<file path="config.mk">
export PLATFORM = ihp-sg13g2
export DESIGN_NAME = phase_sequencer
export DESIGN_NICKNAME = d
export VERILOG_FILES = /design/src/rtl/phase_sequencer.sv
export SDC_FILE = /design/constraint.sdc
export NUM_CORES = 1
export LEC_CHECK = 0
export BUFFER_PORTS_ARGS = -buffer_cell sg13g2_buf_2
export CAP_MARGIN = 15
export CORE_MARGIN = 22
export CORE_UTILIZATION = 55
export DETAILED_ROUTE_END_ITERATION = 8
export PLACE_DENSITY = 0.79
export SYNTH_ARGS = -nofsm -noshare
export SYNTH_HDL_FRONTEND = slang
export SYNTH_SLANG_ARGS = --single-unit
</file>
<file path="constraint.sdc">
create_clock -name clk -period 2.8 [get_ports clk]
set_input_delay 0.42 -clock clk [delete_from_list [all_inputs] [get_ports clk]]
set_output_delay 0.42 -clock clk [all_outputs]
set_load 0.02 [all_outputs]
</file>
<file path="src/rtl/phase_sequencer.sv">
// phase_sequencer: instruction phase generator for the VeriRISC CPU.
// Run/step/halt control, memory stall handling, timeout fault, retire count.
module phase_sequencer #(
   parameter int PHASE_WIDTH = 3,
   parameter int WAIT_MAX    = 15,
   parameter int COUNT_WIDTH = 16
) (
   input  logic                   clk,
   input  logic                   rst,
   input  logic                   start,
   input  logic                   step,
   input  logic                   halt,
   input  logic                   mem_busy,
   output logic [PHASE_WIDTH-1:0] phase,
   output logic                   running,
   output logic                   halted,
   output logic                   fault,
   output logic                   instr_done,
   output logic [COUNT_WIDTH-1:0] instr_count
);

   typedef enum logic [2:0] {
      IDLE,
      RUN,
      STEP,
      HALTED,
      FAULT
   } state_t;

   localparam logic [PHASE_WIDTH-1:0] PH_ZERO = '0;
   localparam logic [PHASE_WIDTH-1:0] PH_HALT = PHASE_WIDTH'(4);
   localparam logic [PHASE_WIDTH-1:0] PH_LAST = '1;
   localparam logic [7:0]             WAIT_LAST = 8'(WAIT_MAX - 1);

   state_t     state;
   logic [7:0] wait_cnt;
   logic       mem_phase;
   logic       stall;
   logic       halt_hit;
   logic       retire;

   // Phases 0 and 4 never touch memory, so mem_busy cannot stall them.
   assign mem_phase = (phase != PH_ZERO) && (phase != PH_HALT);
   assign stall     = mem_busy && mem_phase;
   assign halt_hit  = halt && (phase == PH_HALT);
   assign retire    = halt_hit || (phase == PH_LAST);

   // Sequencer FSM with all outputs registered alongside the state.
   always_ff @(posedge clk or posedge rst) begin
      if (rst) begin
         state       <= IDLE;
         phase       <= '0;
         wait_cnt    <= '0;
         instr_count <= '0;
         running     <= 1'b0;
         halted      <= 1'b0;
         fault       <= 1'b0;
         instr_done  <= 1'b0;
      end else begin
         instr_done <= 1'b0;
         unique case (state)
            IDLE, HALTED: begin
               if (start) begin
                  state   <= RUN;
                  running <= 1'b1;
                  halted  <= 1'b0;
               end else if (step) begin
                  state   <= STEP;
                  running <= 1'b1;
                  halted  <= 1'b0;
               end
            end
            RUN, STEP: begin
               if (stall) begin
                  if (wait_cnt == WAIT_LAST) begin
                     state   <= FAULT;
                     running <= 1'b0;
                     fault   <= 1'b1;
                  end else begin
                     wait_cnt <= wait_cnt + 8'd1;
                  end
               end else begin
                  wait_cnt <= '0;
                  if (retire) begin
                     phase       <= '0;
                     instr_count <= instr_count + 1'b1;
                     instr_done  <= 1'b1;
                     if (halt_hit || state == STEP) begin
                        state   <= HALTED;
                        running <= 1'b0;
                        halted  <= 1'b1;
                     end
                  end else begin
                     phase <= phase + 1'b1;
                  end
               end
            end
            FAULT: begin
               state <= FAULT;
            end
            default: begin
               state   <= IDLE;
               running <= 1'b0;
               halted  <= 1'b0;
            end
         endcase
      end
   end

endmodule

</file>
<file path="ihp-sg13g2_excerpts/config.mk">
# Excerpt of ihp-sg13g2/config.mk
# A value set with ?= is a default, which the design's own settings replace.
export DONT_USE_CELLS += \
sg13g2_lgcp_1 \
sg13g2_sighold \
sg13g2_slgcp_1 \
sg13g2_dfrbp_2
export IO_PLACER_V ?= Metal2
export IO_PLACER_H ?= Metal3
export CORE_MARGIN ?= 17.5
export PLACE_DENSITY ?= 0.65
export MIN_ROUTING_LAYER    ?= Metal2
export MAX_ROUTING_LAYER    ?= Metal5
</file>
<file path="ihp-sg13g2_excerpts/tech.lef">
# Excerpt of ihp-sg13g2/lef/sg13g2_tech.lef
LAYER Metal1
  TYPE ROUTING ;
  DIRECTION HORIZONTAL ;
  PITCH 0.42 ;
  WIDTH 0.16 ;
END Metal1
LAYER Metal2
  TYPE ROUTING ;
  DIRECTION VERTICAL ;
  PITCH 0.48 ;
  WIDTH 0.20 ;
END Metal2
LAYER Metal3
  TYPE ROUTING ;
  DIRECTION HORIZONTAL ;
  PITCH 0.42 ;
  WIDTH 0.20 ;
END Metal3
LAYER Metal4
  TYPE ROUTING ;
  DIRECTION VERTICAL ;
  PITCH 0.48 ;
  WIDTH 0.20 ;
END Metal4
LAYER Metal5
  TYPE ROUTING ;
  DIRECTION HORIZONTAL ;
  PITCH 0.42 ;
  WIDTH 0.20 ;
END Metal5
# Excerpt of ihp-sg13g2/lef/sg13g2_stdcell.lef
SITE CoreSite
  CLASS CORE ;
  SIZE 0.48 BY 3.78 ;
END CoreSite
</file>
<file path="ihp-sg13g2_excerpts/setRC.tcl">
# Excerpt of ihp-sg13g2/setRC.tcl
# Resistance in kohm and capacitance in pF, per um of wire. Final timing uses extracted values instead.
set_layer_rc -layer Metal2 -resistance 2.53519E-03 -capacitance 1.69121E-04
set_layer_rc -layer Metal3 -resistance 1.54329E-03 -capacitance 1.82832E-04
set_layer_rc -layer Metal4 -resistance 6.31424E-04 -capacitance 1.66454E-04
set_layer_rc -layer Metal5 -resistance 6.84051E-04 -capacitance 8.57431E-05
set_wire_rc -signal -resistance 2.07259E-03 -capacitance 1.73072E-04
set_wire_rc -clock -resistance 2.48603E-03 -capacitance 1.44812E-04
</file>
<file path="ihp-sg13g2_excerpts/cells.lib">
/* Excerpt of the cell library that the flow read, with its values unchanged. Cells: for some kinds
   of gate, the type with the most instances after synthesis. It also covers part of the worst setup
   path after layout. Delay tables are given for some arcs of that path. Where several tables fit an
   arc's edges, the slowest sets its delay; tables that set no delay on this path are left out.
   Other cells, attributes and tables are omitted. */
/* ihp-sg13g2/lib/sg13g2_stdcell_typ_1p20V_25C.lib */
library (sg13g2_stdcell_typ_1p20V_25C) {
  delay_model : table_lookup;
  capacitive_load_unit (1,pf);
  leakage_power_unit : "1pW";
  time_unit : "1ns";
  voltage_unit : "1V";
  nom_temperature : 25;
  nom_voltage : 1.2;
  operating_conditions (sg13g2_stdcell_typ_1p20V_25C) {
    process : 1;
    temperature : 25;
    voltage : 1.2;
  }
  lu_table_template (TIMING_DELAY_7x7ds1) {
    variable_1 : input_net_transition;
    variable_2 : total_output_net_capacitance;
  }
  cell (sg13g2_dfrbpq_1) {
    area : 48.9888;
    cell_leakage_power : 510.516;
    pin (Q) {
      direction : "output";
      function : "IQ";
      max_capacitance : 0.3;
    }
    pin (CLK) {
      direction : "input";
      capacitance : 0.00276968;
    }
    pin (D) {
      direction : "input";
      capacitance : 0.00141962;
    }
    pin (RESET_B) {
      direction : "input";
      capacitance : 0.00508666;
    }
    ff (IQ,IQN) {
      clear : "RESET_B'";
      clocked_on : "CLK";
      next_state : "D";
    }
  }
  cell (sg13g2_nand4_1) {
    area : 10.8864;
    pin (Y) {
      direction : "output";
      function : "!(A*B*C*D)";
      max_capacitance : 0.3;
      timing () {
        related_pin : "B";
        timing_sense : negative_unate;
        timing_type : combinational;
        cell_fall (TIMING_DELAY_7x7ds1) {
          index_1 ("0.0186, 0.0966, 0.174, 0.3294, 0.6408, 1.263, 2.5074");
          index_2 ("0.001, 0.0234, 0.039, 0.0648, 0.108, 0.18, 0.3");
          values ( \
            "0.0712232, 0.249198, 0.371532, 0.573904, 0.912287, 1.4768, 2.41725", \
            "0.0971045, 0.281225, 0.404159, 0.607289, 0.945852, 1.51009, 2.45048", \
            "0.115536, 0.311595, 0.435433, 0.638403, 0.97753, 1.54208, 2.48256", \
            "0.142168, 0.366828, 0.495835, 0.701153, 1.0408, 1.60588, 2.54714", \
            "0.179651, 0.458491, 0.602686, 0.821321, 1.16821, 1.73442, 2.67545", \
            "0.235331, 0.597597, 0.774187, 1.02576, 1.4034, 1.98936, 2.93715", \
            "0.322433, 0.80121, 1.02814, 1.34115, 1.78887, 2.44142, 3.4374" \
          );
        }
      }
    }
    pin (A) {
      direction : "input";
      capacitance : 0.00287103;
    }
    pin (B) {
      direction : "input";
      capacitance : 0.00301034;
    }
    pin (C) {
      direction : "input";
      capacitance : 0.00302907;
    }
    pin (D) {
      direction : "input";
      capacitance : 0.00299934;
    }
  }
  cell (sg13g2_o21ai_1) {
    area : 9.072;
    cell_leakage_power : 126.64;
    pin (Y) {
      direction : "output";
      function : "!((A1+A2)*B1)";
      max_capacitance : 0.3;
    }
    pin (A1) {
      direction : "input";
      capacitance : 0.00337155;
    }
    pin (A2) {
      direction : "input";
      capacitance : 0.0033406;
    }
    pin (B1) {
      direction : "input";
      capacitance : 0.00320963;
    }
  }
  cell (sg13g2_xnor2_1) {
    area : 14.5152;
    cell_leakage_power : 194.767;
    pin (Y) {
      direction : "output";
      function : "!(A^B)";
      max_capacitance : 0.3;
      timing () {
        related_pin : "B";
        timing_sense : positive_unate;
        timing_type : combinational;
        when : "A";
        cell_fall (TIMING_DELAY_7x7ds1) {
          index_1 ("0.0186, 0.0966, 0.174, 0.3294, 0.6408, 1.263, 2.5074");
          index_2 ("0.001, 0.0234, 0.039, 0.0648, 0.108, 0.18, 0.3");
          values ( \
            "0.0719399, 0.16319, 0.226812, 0.332832, 0.510714, 0.807499, 1.30246", \
            "0.103958, 0.197621, 0.261463, 0.36738, 0.544958, 0.841922, 1.3369", \
            "0.124748, 0.219568, 0.283388, 0.389361, 0.566959, 0.863857, 1.35867", \
            "0.154555, 0.252014, 0.315671, 0.421833, 0.598694, 0.895938, 1.39053", \
            "0.19492, 0.296388, 0.360298, 0.466335, 0.643191, 0.939194, 1.43381", \
            "0.244924, 0.354675, 0.419307, 0.524735, 0.701758, 0.997893, 1.49123", \
            "0.304219, 0.432399, 0.497355, 0.60497, 0.782212, 1.07803, 1.5721" \
          );
        }
      }
    }
    pin (A) {
      direction : "input";
      capacitance : 0.00562179;
    }
    pin (B) {
      direction : "input";
      capacitance : 0.00508831;
    }
  }
}
</file>
======== Use of the excerpt's cells after synthesis ========
instances and area
  library cell                   count  total area (sq um)
  dfrbpq_1                       34     1665.6
  xnor2_1                        16     232.2
  o21ai_1                        16     145.2
  nand4_1                        5      54.4
  types not in the excerpt (22)  112    1099.4
  total                          183    3196.8

======== Worst setup path after layout, arc by arc ========
Extracted parasitics: loads include the wires, and delays are computed at the effective capacitance, not at the whole load.
start of the path
  path type ............................... reg2reg
  launch clock arrival .................... 0.2180 ns
arc by arc
  library cell  timing arc  edges         wire delay to the input (ns)  input slew (ns)  fanout  load (pF)  arc delay (ns)  arrival at the output (ns)
  dfrbpq_1      CLK to Q    rise to rise  0.0000                        0.0406           8       0.0360     0.2668          0.4848
  xor2_1        A to X      rise to rise  0.0006                        0.1510           4       0.0153     0.2108          0.6962
  and2_1        B to X      rise to rise  0.0001                        0.1561           4       0.0233     0.1880          0.8844
  and4_1        B to X      rise to rise  0.0005                        0.1036           5       0.0193     0.2271          1.1119
  buf_1         A to X      rise to rise  0.0003                        0.1056           8       0.0333     0.1790          1.2912
  nand4_1       B to Y      rise to fall  0.0002                        0.1414           1       0.0069     0.1580          1.4494
  xnor2_1       B to Y      fall to fall  0.0001                        0.1197           1       0.0030     0.1187          1.5682
end of the path
  data arrival time ....................... 1.5682 ns
  data required time ...................... 2.8972 ns
  setup slack ............................. 1.3290 ns

==> results.py <==
metrics = {
    "global_routing": {
        "grt-ovfl-total": 0,
        "track_usage": 0.0539,
        "antenna_found_initial": 0,
        "grt_start_max_net_pins": 9,
        "grt_pass1_vias": 1379,
        "grt_pass1_wl_mm": 8.51,
    },
    "die": {
        "core-area_sq_um": 5450,
        "fp.dieW_um": 120,
        "tap_cells": 0,
        "io_pins": 29,
        "die_h_um": 120,
        "row_count": 19,
        "dieArea_sq_um": 14500,
        "start_util": 0.587,
    },
    "power_and_ir_drop": {
        "p_per_area_nw_per_um2": 413,
        "swShare": 0.283,
        "combinationalPowerShare": 0.263,
        "vdd_drop_max_mv": 3.40,
        "p_switching_uw": 418,
        "p_leak_uw": 0.135,
        "p_clk_frac": 0.162,
        "seqPwrFrac": 0.575,
        "intPower_uw": 1060,
    },
    "clock_tree": {
        "cts-htree-levels": 3,
        "cts_sinks": 34,
        "cts_tree": "built",
        "cts_resized": 0,
        "clk_pin_slew_ns": 0.04,
        "holdBufCountCts": 0,
        "clockBufferDepth": 2,
        "root_buffer": "buf_4",
        "postCtsSetupBuffers": 0,
        "clock_latency_ns": 0.22,
        "cts_buffers": 9,
    },
    "setup_path": {
        "path_class": "flop to flop",
        "crit_required_ns": 2.90,
        "cp-end-kind": "flop",
        "cp_max_fo": 8,
        "arrival_ns": 1.57,
        "startpoint": "state[0]$_DFFE_PP0P_",
        "reg2reg_from": "state[0]$_DFFE_PP0P_",
        "start_kind": "flop",
    },
    "cells_and_area": {
        "area_delta_synth_final_pct": 11.9,
        "n_fill_cell": 272,
        "antenna_cells": 0,
        "final_util": 0.657,
        "drive_gt1_frac": 0.165,
        "layout_commonest_cell": "dfrbpq_1",
        "fin_nets": 232,
        "finalInstanceArea_sq_um": 3580,
        "final_cell_mix": "dfrbpq_1 (34), buf_2 (28)",
    },
    "timing": {
        "drv_fanout": 0,
        "fin_setup_tns_ns": 0,
        "tightest_slew_ns": 0.363,
        "min_period_over_period": 0.525,
        "slew_headroom": 0.855,
        "finalHoldViolCount": 0,
        "fmaxAchievable_mhz": 680,
        "skew_ns": 0.00465,
        "finalSetupViolations": 0,
        "slew_viol_final": 0,
        "period_needed_ns": 1.47,
        "rsz0062_at_grt": "no",
    },
    "synthesis": {
        "syn_area_sq_um": 3200,
        "yosysWarningCount": 1,
        "synth_cell_types": 26,
        "ys_ff_latch": 34,
        "syn_inst": 183,
        "yosysSeqAreaShare": 0.521,
        "synth_nets": 189,
        "avgSynthCellArea_sq_um": 17.5,
    },
    "drt": {
        "num_vias": 1424,
        "wl_per_cell_um": 22.8,
        "drcViolationCount": 0,
        "dr.pass1.iters": 4,
        "drt-initial-drc-count": 77,
        "ant_nets": 0,
        "routed_wl_mm": 5.24,
        "vias_per_cell": 6.19,
    },
    "placement": {
        "placed_cell_area_sq_um": 3410,
        "io_buffers": 28,
        "gp_congestion": 0.484,
        "hpwl_mm": 3.98,
    },
    "worst_hold_path": {
        "hp-class": "flop to flop",
        "min-delay-start": "instr_count[15]$_DFFE_PP0P_",
    },
    "outcome": {
        "status": "completed",
    },
    "job": {
        "max_cap_violations": 0,
    },
}
-- worst max-delay path: stages (launching register included) --
cell and delay [ns]:
dfrbpq_1 0.27, xor2_1 0.21, and2_1 0.19, and4_1 0.23
buf_1 0.18, nand4_1 0.16, xnor2_1 0.12
-- worst paths after layout --
check,endpoint,slack (ns),cells past startpoint
max,instr_count[5]$_DFFE_PP0P_,1.33,6
min,instr_count[15]$_DFFE_PP0P_,0.29,1
max reg2reg,instr_count[5]$_DFFE_PP0P_,1.33,6
min reg2reg,instr_count[15]$_DFFE_PP0P_,0.29,1
max in group asynchronous,wait_cnt[0]$_DFFE_PP0P_,1.66,5
min in group asynchronous,instr_count[4]$_DFFE_PP0P_,0.45,2
-- layer usage --
| metal | vias up | GRT usage | wire length (um) |
|---|---|---|---|
| Metal5 | - | 0 | 0 |
| Metal4 | 0 | 0 | 81 |
| Metal2 | 642 | 0.151 | 3020 |
| Metal1 | 753 | - | - |
| Metal3 | 29 | 0.0743 | 2140 |
-- Yosys cell counts --
cell | n | area share
nor2b_1 | 4 | 0.011
buf_1 | 3 | 0.0068
xor2_1 | 2 | 0.0091
nand4_1 | 5 | 0.017
nand2b_1 | 4 | 0.011
and2_1 | 7 | 0.020
dfrbpq_1 | 34 | 0.52
mux2_1 | 1 | 0.0057
a221oi_1 | 3 | 0.014
and3_1 | 3 | 0.012
nand3_1 | 14 | 0.040
nor2_1 | 13 | 0.030
xnor2_1 | 16 | 0.073
nor4_2 | 1 | 0.0068
nand2_1 | 16 | 0.036
buf_8 | 4 | 0.030
nand3b_1 | 2 | 0.0079
inv_1 | 10 | 0.017
a22oi_1 | 4 | 0.014
a21o_1 | 4 | 0.016
or4_1 | 1 | 0.0045
a21oi_1 | 8 | 0.023
and4_1 | 4 | 0.018
nor3_1 | 2 | 0.0057
nor4_1 | 2 | 0.0068
o21ai_1 | 16 | 0.045
-- through the flow --
step	worst slack (ns)	total power [uW]	cells	hold WS, ns
after floorplan	1.51	1150	183	0.281
after global placement	1.27	1230	215	0.272
after detailed placement	1.23	1240	215	0.278
after CTS	1.34	1480	230	0.289
after global routing	1.24	1570	230	0.310
final	1.33	1480	230	0.286
-- registers in the layout (all words and copies together) (netlist names) --
| register | count |
|---|---|
| instr_count | 16 |
| wait_cnt | 8 |
| phase | 3 |
| state | 3 |
| fault | 1 |
| halted | 1 |
| instr_done | 1 |
| running | 1 |
-- final cells by class --
cell class	instances	area, sq um	area share
Inverter	10	54.4	0.0152
Clock buffer	9	131	0.0365
Multi-Input combinational cell	132	1360	0.380
Clock inverter	6	32.7	0.00913
Sequential cell	34	1670	0.466
Timing Repair Buffer	39	334	0.0933
-- logic make-up (layout without fill, tap and decap cells) --
group	count (synthesis)	after routing	share of synthesized area
AOI/OAI and AO/OA	35	35	0.111
xor gates and xnor gates	18	18	0.0817
buffers and inverters	17	64	0.0534
DFF	34	34	0.521
muxes	1	1	0.00568
and+or+nand+nor	78	78	0.227
-- power by group through the flow --
stage          Sequential [uW]  Clock, uW  Combinational, uW
2_1_floorplan              864          0                290
3_5_place_dp               856          0                388
6_report                   849        239                389
3_3_place_gp               852          0                381
4_1_cts                    849        247                389
5_1_grt                    860        264                442
Power figures use the tool's default switching activity.
